==> src/rtl/core_pkg.sv <==
`default_nettype none
// ============================================================================
//  Module      : core_pkg
//  Description : Shared types and constants for the core memory-port
//                arbitration logic: arbiter state, transaction owner and
//                the fixed byte-enable pattern used for instruction fetches.
//  Revision    : 1.0 - initial release
// ============================================================================
package core_pkg;

    // Arbiter state: idle, or one transaction outstanding for a given owner.
    typedef enum logic [1:0] {
        IDLE    = 2'd0,
        WAIT_IF = 2'd1,
        WAIT_LS = 2'd2
    } state_t;

    // Which requester wins the memory port this cycle.
    typedef enum logic [1:0] {
        OWN_NONE = 2'd0,
        OWN_IF   = 2'd1,
        OWN_LS   = 2'd2
    } owner_t;

    // Instruction fetches always read a full word.
    localparam logic [3:0] FETCH_BE = 4'hF;

endpackage : core_pkg
`default_nettype wire

==> src/rtl/imem_port_arbiter.sv <==
`default_nettype none
// ============================================================================
//  Module      : imem_port_arbiter
//  Description : Shares the single memory port between instruction fetch and
//                the load/store unit. LS normally wins; a starvation counter
//                hands fetch priority after STARVE_MAX denied cycles. One
//                transaction is tracked and its response routed to the owner.
//                Fetch responses made stale by a redirect are dropped.
//  Revision    : 1.0 - initial release
//
//  Ports
//    clk, rstn                     clock, synchronous active-low reset
//    if_req/if_addr/if_flush       fetch request, address, redirect
//    if_gnt/if_rvalid/if_rdata     fetch accept, response valid, data
//    ls_req/we/be/addr/wdata       load/store request
//    ls_gnt/ls_rvalid/ls_rdata     load/store accept, response valid, data
//    mem_req/we/be/addr/wdata      request to memory (muxed from winner)
//    mem_gnt/mem_rvalid/mem_rdata  memory accept, response valid, data
// ============================================================================
module imem_port_arbiter
    import core_pkg::*;
#(
    parameter int STARVE_MAX = 4
) (
    input  logic        clk,
    input  logic        rstn,
    input  logic        if_req,
    input  logic [31:0] if_addr,
    input  logic        if_flush,
    output logic        if_gnt,
    output logic        if_rvalid,
    output logic [31:0] if_rdata,
    input  logic        ls_req,
    input  logic        ls_we,
    input  logic [3:0]  ls_be,
    input  logic [31:0] ls_addr,
    input  logic [31:0] ls_wdata,
    output logic        ls_gnt,
    output logic        ls_rvalid,
    output logic [31:0] ls_rdata,
    output logic        mem_req,
    output logic        mem_we,
    output logic [3:0]  mem_be,
    output logic [31:0] mem_addr,
    output logic [31:0] mem_wdata,
    input  logic        mem_gnt,
    input  logic        mem_rvalid,
    input  logic [31:0] mem_rdata
);

    localparam int                 c_cnt_w      = $clog2(STARVE_MAX + 1);
    localparam logic [c_cnt_w-1:0] c_starve_max = c_cnt_w'(STARVE_MAX);

    state_t             r_state;
    state_t             w_state_nxt;
    logic               r_drop;
    logic               w_drop_nxt;
    logic [c_cnt_w-1:0] r_starve_cnt;
    logic [c_cnt_w-1:0] w_starve_nxt;
    owner_t             w_winner;
    logic               w_free;
    logic               w_if_elig;

    // The port can take a new request when idle, or in the same cycle the
    // outstanding response returns (back-to-back issue).
    assign w_free    = (r_state == IDLE) || mem_rvalid;
    assign w_if_elig = if_req && !if_flush;

    always_ff @(posedge clk) begin
        if (!rstn) begin
            r_state      <= IDLE;
            r_drop       <= 1'b0;
            r_starve_cnt <= '0;
        end else begin
            r_state      <= w_state_nxt;
            r_drop       <= w_drop_nxt;
            r_starve_cnt <= w_starve_nxt;
        end
    end

    always_comb begin
        w_winner     = OWN_NONE;
        w_state_nxt  = r_state;
        w_drop_nxt   = r_drop;
        w_starve_nxt = r_starve_cnt;
        if_gnt       = 1'b0;
        ls_gnt       = 1'b0;
        if_rvalid    = 1'b0;
        ls_rvalid    = 1'b0;
        if_rdata     = mem_rdata;
        ls_rdata     = mem_rdata;
        mem_req      = 1'b0;
        mem_we       = 1'b0;
        mem_be       = 4'h0;
        mem_addr     = 32'h0;
        mem_wdata    = 32'h0;

        // Arbitration: LS first until fetch has been starved long enough.
        if (w_free) begin
            if (ls_req && (r_starve_cnt < c_starve_max)) begin
                w_winner = OWN_LS;
            end else if (w_if_elig) begin
                w_winner = OWN_IF;
            end else if (ls_req) begin
                w_winner = OWN_LS;
            end
        end

        case (w_winner)
            OWN_IF: begin
                mem_req  = 1'b1;
                mem_be   = FETCH_BE;
                mem_addr = if_addr;
                if_gnt   = mem_gnt;
            end
            OWN_LS: begin
                mem_req   = 1'b1;
                mem_we    = ls_we;
                mem_be    = ls_be;
                mem_addr  = ls_addr;
                mem_wdata = ls_wdata;
                ls_gnt    = mem_gnt;
            end
            default: ;
        endcase

        // Response routing; a response seen in IDLE belongs to nobody.
        case (r_state)
            WAIT_IF: begin
                if_rvalid = mem_rvalid && !r_drop && !if_flush;
                if (mem_rvalid) begin
                    w_drop_nxt = 1'b0;
                end else if (if_flush) begin
                    w_drop_nxt = 1'b1;
                end
            end
            WAIT_LS: ls_rvalid = mem_rvalid;
            default: ;
        endcase

        if (if_gnt) begin
            w_state_nxt = WAIT_IF;
        end else if (ls_gnt) begin
            w_state_nxt = WAIT_LS;
        end else if ((r_state != IDLE) && mem_rvalid) begin
            w_state_nxt = IDLE;
        end

        // Count cycles fetch is ready but held off; saturate at the limit.
        if (if_gnt || !w_if_elig) begin
            w_starve_nxt = '0;
        end else if (r_starve_cnt < c_starve_max) begin
            w_starve_nxt = r_starve_cnt + 1'b1;
        end
    end

endmodule : imem_port_arbiter
`default_nettype wire

==> config.mk <==
export PLATFORM = ihp-sg13g2
export DESIGN_NAME = imem_port_arbiter
export DESIGN_NICKNAME = d
export VERILOG_FILES = /design/src/rtl/core_pkg.sv /design/src/rtl/imem_port_arbiter.sv
export SDC_FILE = /design/constraint.sdc
export NUM_CORES = 1
export LEC_CHECK = 0
export BUFFER_PORTS_ARGS = -buffer_cell sg13g2_buf_2
export CAP_MARGIN = 20
export CORE_MARGIN = 25
export CORE_UTILIZATION = 29
export CTS_BUF_LIST = sg13g2_buf_2 sg13g2_buf_4 sg13g2_buf_8
export CTS_CLUSTER_SIZE = 4
export DETAILED_ROUTE_END_ITERATION = 8
export PLACE_DENSITY = 0.79
export SLEW_MARGIN = 40
export SYNTH_ARGS = -nofsm -noshare
export SYNTH_HDL_FRONTEND = slang
export SYNTH_SLANG_ARGS = --single-unit
==> constraint.sdc <==
create_clock -name clk -period 1.45 [get_ports clk]
set_clock_uncertainty 0.2 [all_clocks]
set_input_delay 0.3625 -clock clk [delete_from_list [all_inputs] [get_ports clk]]
set_output_delay 0.3625 -clock clk [all_outputs]
set_load 0.01 [all_outputs]
==> results of run 1 <==
registers in the layout, indices dropped and copies added, names as in the netlist:
signal and flops:
r_starve_cnt 3, r_state 2, r_drop 1
repair_timing:
item,CTS,global route
pin swaps,36,10
resized for setup,35,18
endpoints found under the setup margin,72,73
setup buffers,5,1
cell usage in the layout, fill, tap and decap left out, drive strengths merged:
cell type | Yosys | layout
a21oi | 10 | 10
a22oi | 32 | 32
and2 | 35 | 35
buf | 79 | 233
dfrbpq | 6 | 6
inv | 3 | 3
nand2 | 3 | 3
nand2b | 4 | 4
nor2 | 44 | 44
nor2b | 4 | 4
nor3 | 2 | 2
o21ai | 5 | 5
tiehi | 1 | 6
xnor2 | 1 | 1
cell type report:
class / count / area, um^2
Fill cell: 470 / 3300
Timing Repair Buffer: 230 / 2590
Multi-Input combinational cell: 140 / 1430
Sequential cell: 6 / 294
Clock buffer: 3 / 43.5
Tie cell: 6 / 43.5
Inverter: 3 / 16.3
cells by family (layout without fill, tap and decap cells):
logic type,count (synthesis),in the layout,synth area share
buffers and inverters,82,236,0.323
and+or+nand+nor,92,92,0.328
other,1,6,0.00313
xor gates and xnor gates,1,1,0.00627
DFF,6,6,0.127
AOI/OAI and AO/OA,47,47,0.213
worst register-to-register path, stage delays in order, from the launching register on:
cell and delay, ns:
sg13g2_dfrbpq_1 0.19, sg13g2_nor2_2 0.05, sg13g2_o21ai_1 0.12, sg13g2_buf_1 0.11, sg13g2_buf_1 0.07, sg13g2_buf_1 0.09
sg13g2_o21ai_1 0.11, sg13g2_nor3_1 0.11
metrics by stage:
step | total power (uW) | setup TNS [ns] | hold WS (ns) | area, um^2 | cells
2_1_floorplan | 468 | -1.51 | 0.0658 | 2460 | 234
6_report | 839 | -14.60 | 0.105 | 4420 | 388
3_5_place_dp | 649 | -16.47 | 0.0878 | 3840 | 379
5_1_grt | 891 | -18.57 | 0.126 | 4420 | 388
4_1_cts | 820 | -13.39 | 0.0987 | 4250 | 387
3_3_place_gp | 642 | -14.89 | 0.0834 | 3840 | 379
metal layers:
layer | GRT usage | share of wire
Metal5 | 0 | 0
Metal4 | 0.00211 | 0.025
Metal3 | 0.102 | 0.34
Metal2 | 0.221 | 0.63
power by group:
group	internal (uW)	switching [uW]
registers	229	1.67
clock network	75.3	41.1
logic	289	203
total	593	246
path summary, 6_finish.rpt:
| check | slack, ns | depth (start not counted) | endpoint | from |
|---|---|---|---|---|
| hold reg to reg | 0.10 | 2 | r_drop | r_drop |
| setup reg to reg | 0.27 | 7 | r_starve_cnt[0] | r_state[0] |
| hold / removal | 0.10 | 2 | r_drop | r_drop |
| setup / recovery | -0.25 | 8 | mem_wdata[14] | if_req |
==> run summary, run 1 <==
Clock tree from TritonCTS -> built
Count of antenna-violating nets left after detailed routing -> 0
Routed Metal3 length -> 4100 um
Gr ovfl total -> 0
Area growth from synthesis to layout -> 90.6%
Pre-CTS setup slack -> -0.322 ns
Later-pin clock latency in the skew report -> 0.16 ns
Maximum clock rate -> 587 MHz
Cells after synthesis -> 229
Data arrival, critical path -> 1.14 ns
Placement row count -> 23
Buffer depth of the longest clock path -> 2
Clock transition at the register clock pins on the worst setup and hold paths after CTS -> 0.03 ns
Power Dens Cells -> 190 nW/um^2
H-Tree Level Count -> 1
Post-synthesis register bit count -> 6
Share of the yosys chip area belonging to registers -> 0.127
Final setup fails -> 70
Sink Count -> 6
Worst stage delay on the critical path -> 0.17 ns
Count of final max-slew check failures -> 0
Final hold violation count -> 0
Final estimated routing congestion in global placement -> 0.566
Area share of the largest cell type after synthesis -> 0.210
Static leakage -> 0.249 uW
# diodes -> 0
Maximum number of pins on one net before global-route repair -> 9
Total routed wirelength -> 11900 um
DPL Wire Length -> 10600 um
Distinct cells, synth -> 20
Violation count after the first detailed-routing iteration -> 104
Critical path data required time -> 0.89 ns
Max-cap violations -> 0
Crit path setup slack, layout -> -0.252 ns
Worst Path Class, Setup -> input port to output pin
CP Capture Type -> output pin
First-pass GRT wire length -> 16300 um
GRT Util Overall -> 0.0778
HP Class -> flip-flop to flip-flop
RSZ-0062 raised after global routing -> yes
Starting density of the core -> 0.300
Via density per instance -> 5.09
Synthesized cell area -> 2320 um^2
Buffers on Ports -> 181
Startpoint kind of the worst setup timing path -> input port
Top_reg_cell synth -> sg13g2_dfrbpq_1
Metal2 Routed Length -> 7550 um
Fraction of the core area covered by cells at the end of the flow -> 0.572
Mean routed wirelength per cell -> 30.8 um
Library cell with the largest summed area after synthesis -> sg13g2_buf_1
Min Tclk post-route -> 1.70 ns
Maximum fanout count along the critical path -> 6
Router iterations before antenna repair -> 5
Chip height -> 139 um
Width of the die -> 139 um
Synth Area per Inst -> 10.1 um^2
CP Cell Sequence -> buf_16 > nor2b_2 > a21oi_2 > nor2b_2 > buf_8 > buf_2 > and2_1 > buf_2
Number of ports placed on the die boundary -> 278
Relative slew slack -> 0.933
Cell with the largest stage delay on the worst path -> sg13g2_nor2b_2
Buffer and inverter count on the worst path -> 4
Tap cells -> 0
Number of buffers inserted by hold repair at cts -> 0
Actual transition at the worst max-transition pin -> 0.168 ns
Area enclosed by the die boundary -> 19400 um^2
Core Footprint -> 7720 um^2
Number of antenna violations at the first check in global routing -> 0
CTS root buf -> sg13g2_buf_4
Post-route fraction of the period consumed by the critical path -> 1.17
Number of buffers created by CTS -> 3
Yosys warns -> 1
Top cells by count, synth -> 67 x sg13g2_buf_1, 44 x sg13g2_nor2_1, 35 x sg13g2_and2_1
Net count of the finished layout -> 530
Violated checks -> setup timing
Via count of the first global-routing pass -> 2038
Maximum VDD drop -> 0.00173 V
Top cell family by delay on the critical path -> buffers and inverters
Post-route DRC violation count -> 0
Most frequent cell after synthesis -> sg13g2_buf_1
Main area contributors after synthesis -> sg13g2_buf_1 21%, sg13g2_a22oi_1 15%, sg13g2_nor2_1 14%
Run status -> finished, violations left
Metal4 WL -> 296 um
Pins over their fanout limit -> 0
Share of cells above drive strength 1 -> 0.678
Total number of vias -> 1973
(Power assumes the default switching activity.)
==> run 2: changes to the inputs <==
- CORE_UTILIZATION: 29 -> 32
- PLACE_DENSITY: 0.79 -> 0.86
- clock period: 1.45 -> 2.05 ns (I/O delays scaled with it)
==> run 2 against run 1 <==
  * The run now ends clean
  * Critical path depth is the same
  * Sequential power down 29%
  * Flip-flop and latch count is the same
  * Design area shrank 19%
  * Wire length down 11%
  * Clock power fell by 31%
  * Die area shrank 6.1%
  * Count of clock-buffer cells in the layout did not move
  * Global-route usage down 0.26 points
  * Sequential share of layout area rose by 1.5 points
  * Critical path type unchanged
  * Largest cell class unchanged
==> run summary, run 2 (same netlist as run 1, synthesis figures left out) <==
Run status -> completed
HP Class -> flip-flop to flip-flop
Tap cells -> 0
Metal3 demand-to-capacity share in global routing -> 0.0999
Core Footprint -> 7030 um^2
Non-filler cells, final -> 367
Critical path data required time -> 1.34 ns
Router iterations before antenna repair -> 4
First-pass GRT wire length -> 14700 um
Number of buffers inserted by hold repair at cts -> 0
CP Capture Type -> output pin
Worst Path Class, Setup -> input port to output pin
Placement Cell Area -> 3530 um^2
Crit path setup slack, layout -> 0.0728 ns
Relative slew slack -> 0.910
Count of final max-slew check failures -> 0
Total number of vias -> 1788
Startpoint kind of the worst setup timing path -> input port
Gr ovfl total -> 0
Clock tree from TritonCTS -> built
Area enclosed by the die boundary -> 18200 um^2
Number of antenna violations at the first check in global routing -> 0
Static leakage -> 0.236 uW
Commonest cells after routing, fill and taps aside -> 188 x sg13g2_buf_2, 44 x sg13g2_nor2_1, 35 x sg13g2_and2_1, 32 x sg13g2_a22oi_1, 15 x sg13g2_buf_1
Final setup fails -> 0
Actual transition at the worst max-transition pin -> 0.225 ns
Maximum VDD drop -> 0.00137 V
Total routed wirelength -> 10600 um
RSZ-0062 raised after global routing -> yes
Data arrival, critical path -> 1.26 ns
Count of antenna-violating nets left after detailed routing -> 0
Via density per instance -> 4.87
Flip-flop count of the largest register after layout -> 3
Most flops, register -> r_starve_cnt
Starting density of the core -> 0.330
Buffers on Ports -> 181
Number of placed instances, taps included -> 364
Net count of the finished layout -> 509
GRT Util Overall -> 0.0752
PostCTS Resize Cnt -> 0
Max-cap violations -> 0
Number of buffers created by CTS -> 3
Pins over their fanout limit -> 0
Maximum clock rate -> 506 MHz
Pre-CTS setup slack -> 0.0141 ns
Violation count after the first detailed-routing iteration -> 97
Chip height -> 135 um
Post-layout total power -> 510 uW
Filler cell count in the final layout -> 470
Post-route worst hold slack -> 0.0920 ns
Routing usage on Metal2 -> 0.209
Number of ports placed on the die boundary -> 278
# diodes -> 0
Layer with the highest usage -> Metal2
Clock transition at the register clock pins on the worst setup and hold paths after CTS -> 0.03 ns
DPL Wire Length -> 9780 um
Sink Count -> 6
Maximum fanout count along the critical path -> 7
CTS root buf -> sg13g2_buf_4
Setup fix buffers added after clock tree synthesis -> 0
Power Dens Cells -> 142 nW/um^2
Width of the die -> 135 um
Maximum number of pins on one net before global-route repair -> 9
Via count of the first global-routing pass -> 1890
Mean routed wirelength per cell -> 29.0 um
H-Tree Level Count -> 1
Post-route DRC violation count -> 0
Final estimated routing congestion in global placement -> 0.571
Area of all placed cells without fillers -> 3600 um^2
Share of cells above drive strength 1 -> 0.550
Final hold violation count -> 0
Later-pin clock latency in the skew report -> 0.16 ns
Min Tclk post-route -> 1.98 ns
Largest registers -> r_starve_cnt (3), r_state (2), r_drop (1)
Area growth from synthesis to layout -> 55.3%
GR Layer Usage Metal4 -> 0.00566
Most common cell after layout, fill and taps aside -> sg13g2_buf_2
Buffer depth of the longest clock path -> 2
Post-route fraction of the period consumed by the critical path -> 0.965
Placement row count -> 22
==> run 2: cell types whose count changed in the layout (fill, tap and decap cells not counted), moves of 5 or more <==
| cell | before | now |
|---|---|---|
| sg13g2_buf_8 | 26 | 3 |
| sg13g2_nor2_2 | 32 | 0 |
| sg13g2_nor2_1 | 12 | 44 |
| sg13g2_buf_2 | 183 | 188 |
==> run 2: power breakdown <==
| group | switching (uW) | internal, uW |
|---|---|---|
| clock | 27.0 | 53.2 |
| sequential | 1.38 | 162 |
| combinational | 121 | 146 |
==> run 2: layer usage <==
layer,wire length (um),part of all wire,vias up
Metal4,408,0.038,0
Metal5,0,0,-
Metal1,-,-,967
Metal3,3900,0.37,60
Metal2,6340,0.60,761
==> run 2: worst max-delay path: stages <==
cell and delay [ns]:
sg13g2_buf_2 0.06, sg13g2_nor2b_2 0.09, sg13g2_a21oi_2 0.08, sg13g2_buf_2 0.12, sg13g2_buf_1 0.14, sg13g2_a22oi_1 0.08
sg13g2_nor2_1 0.07, sg13g2_buf_2 0.10
==> run 2: path summary, 6_finish.rpt <==
kind	slack, ns	startpoint	depth (start not counted)	end
worst min-delay path	0.09	r_drop	2	r_drop
worst max register to register	0.96	r_state[0]	4	r_starve_cnt[0]
worst min register to register	0.09	r_drop	2	r_drop
worst max-delay path	0.07	if_req	8	mem_addr[17]
==> run 2: area by class of cell <==
type                       instances  area [um^2]  share of cell area
tie                                6         43.5              0.0121
sequential                         6          294              0.0817
clock buffer                       3         43.5              0.0121
timing repair buffer             209         1930               0.536
inverter                           3         16.3             0.00454
multi-input combinational        140         1270               0.354
==> run 2: stage by stage <==
step	utilization	TNS [ns]
floorplan	-	0
detailed placement	0.502	0
global placement	0.502	0
CTS	0.509	0
global route	0.512	-0.0520
finish	0.512	0
==> run 3: changes to the inputs <==
==> constraint.sdc (replaced) <==
create_clock -name clk -period 2.05 [get_ports clk]
set_clock_uncertainty 0.2 [all_clocks]
set_input_delay 0.1025 -clock clk [delete_from_list [all_inputs] [get_ports clk]]
set_output_delay 0.1025 -clock clk [all_outputs]
set_load 0.01 [all_outputs]
==> run 3 against run 2 <==
  * Non-clock buffer count fell by 2
  * Register-to-register slack got worse by 0.12 ns
  * Wire length fell by 1.6%
  * Global-route usage fell by 0.30 points
  * Hold slack got worse by 0.087 ns
  * Highest routed layer unchanged
==> run summary, run 3 (same netlist as run 1, synthesis figures left out) <==
Run status -> completed
Mean routed wirelength per cell -> 28.7 um
Maximum fanout count along the critical path -> 8
CP Capture Type -> output pin
Core Footprint -> 7030 um^2
Setup fix buffers added after clock tree synthesis -> 0
Area growth from synthesis to layout -> 52.1%
Critical path data required time -> 1.75 ns
Width of the die -> 135 um
Count of final max-slew check failures -> 0
CTS root buf -> sg13g2_buf_4
Number of antenna violations at the first check in global routing -> 0
Via count of the first global-routing pass -> 1764
Data arrival, critical path -> 1.48 ns
Maximum VDD drop -> 0.00188 V
Hold-critical path depth -> 0
Count of antenna-violating nets left after detailed routing -> 0
Sink Count -> 6
Area enclosed by the die boundary -> 18200 um^2
Flip-flop count of the largest register after layout -> 3
Placement row count -> 22
Chip height -> 135 um
Violation count after the first detailed-routing iteration -> 102
Worst r2r path cells -> 5
Gr ovfl total -> 0
Min-Delay Endpoint -> if_rdata[18]
Commonest cells after routing, fill and taps aside -> 181 x sg13g2_buf_2, 44 x sg13g2_nor2_1, 35 x sg13g2_and2_1, 32 x sg13g2_a22oi_1, 23 x sg13g2_buf_1
Buffers on Ports -> 181
R2R setup slack -> 0.84 ns
Final estimated routing congestion in global placement -> 0.571
Net count of the finished layout -> 507
Worst Path Class, Setup -> input port to output pin
Max-cap violations -> 0
Largest registers -> r_starve_cnt (3), r_state (2), r_drop (1)
First-pass GRT wire length -> 14100 um
HP Class -> input port to output pin
Static leakage -> 0.238 uW
Worst reg2reg path endpoint -> r_drop
Critical hold path startpoint -> mem_rdata[18]
Final setup fails -> 0
Area of all placed cells without fillers -> 3520 um^2
Clock tree from TritonCTS -> built
H-Tree Level Count -> 1
Post-route fraction of the period consumed by the critical path -> 0.872
Startpoint of the worst register-to-register path -> r_state[0]
Maximum number of pins on one net before global-route repair -> 9
Post-route DRC violation count -> 0
Share of cells above drive strength 1 -> 0.515
Sum of negative setup slack -> 0 ns
Total number of vias -> 1839
Number of buffers created by CTS -> 3
Buffer depth of the longest clock path -> 2
Later-pin clock latency in the skew report -> 0.16 ns
Maximum clock rate -> 560 MHz
Tap cells -> 0
# diodes -> 0
Router iterations before antenna repair -> 4
RSZ-0062 raised after global routing -> no
DPL Wire Length -> 9580 um
Total routed wirelength -> 10500 um
Relative slew slack -> 0.892
Final hold violation count -> 0
Startpoint kind of the worst setup timing path -> input port
Number of ports placed on the die boundary -> 278
Actual transition at the worst max-transition pin -> 0.270 ns
GRT Util Overall -> 0.0723
Power Dens Cells -> 141 nW/um^2
Via density per instance -> 5.04
Most flops, register -> r_starve_cnt
Placement Cell Area -> 3430 um^2
Starting density of the core -> 0.330
Most common cell after layout, fill and taps aside -> sg13g2_buf_2
Min Tclk post-route -> 1.79 ns
Pins over their fanout limit -> 0
==> run 3: cell count changes in the layout (fill, tap and decap cells not counted) <==
cell,before,now
sg13g2_buf_4,6,3
sg13g2_dlygate4sd3_1,0,3
sg13g2_buf_2,188,181
sg13g2_nor2b_2,2,1
sg13g2_buf_1,15,23
sg13g2_buf_8,3,0
sg13g2_nor2b_1,2,3
==> run 3: layer usage <==
| metal | track usage | wire, um | vias up |
|---|---|---|---|
| Metal4 | 0.00566 | 289 | 0 |
| Metal5 | 0 | 0 | - |
| Metal2 | 0.198 | 6310 | 811 |
| Metal1 | - | - | 960 |
| Metal3 | 0.0981 | 3880 | 68 |
==> run 3: critical path: stages <==
cell                  delay (ns)
sg13g2_dlygate4sd3_1        0.36
sg13g2_buf_2                0.10
sg13g2_nor2_1               0.23
sg13g2_buf_1                0.20
sg13g2_buf_1                0.15
sg13g2_buf_1                0.18
sg13g2_nor2_1               0.07
sg13g2_buf_2                0.09
==> run 3: timing repair <==
action                    in CTS  in global routing
gates resized for setup        0                  0
hold endpoints to repair       3                  0
hold buffers                   3                  0
==> run 3: power breakdown <==
part	switching (uW)	internal, uW	total (uW)
clock network	24.7	53.2	78.0
logic	119	137	256
registers	1.43	162	163
==> run 3: area by class of cell <==
class | instances | area [um^2]
Tie cell | 6 | 43.5
Inverter | 3 | 16.3
Timing Repair Buffer | 207 | 1860
Clock buffer | 3 | 43.5
Multi-Input combinational cell | 140 | 1270
Sequential cell | 6 | 294
Fill cell | 478 | 3500
==> run 3: stage by stage <==
stage / hold WS, ns / power [uW] / worst slack [ns] / util / instances
finish: 0.00501 / 498 / 0.263 / 0.502 / 365
global route: 0.00518 / 532 / 0.0994 / 0.502 / 365
CTS: 0.00505 / 502 / 0.233 / 0.502 / 365
detailed placement: 0.00505 / 420 / 0.538 / 0.488 / 359
global placement: 0.00505 / 417 / 0.584 / 0.488 / 359
floorplan: -0.0155 / 321 / 1.00 / - / 234
==> run 3: worst max path at each step <==
| stage | start | endpoint | depth (start not counted) |
|---|---|---|---|
| floorplan | r_starve_cnt[2] | mem_addr[10] | 5 |
| global placement | if_req | mem_addr[6] | 9 |
| detailed placement | r_state[0] | mem_addr[3] | 7 |
| CTS | mem_rvalid | mem_addr[3] | 8 |
| global route | mem_rvalid | mem_addr[3] | 8 |
| finish | mem_rvalid | mem_addr[3] | 8 |
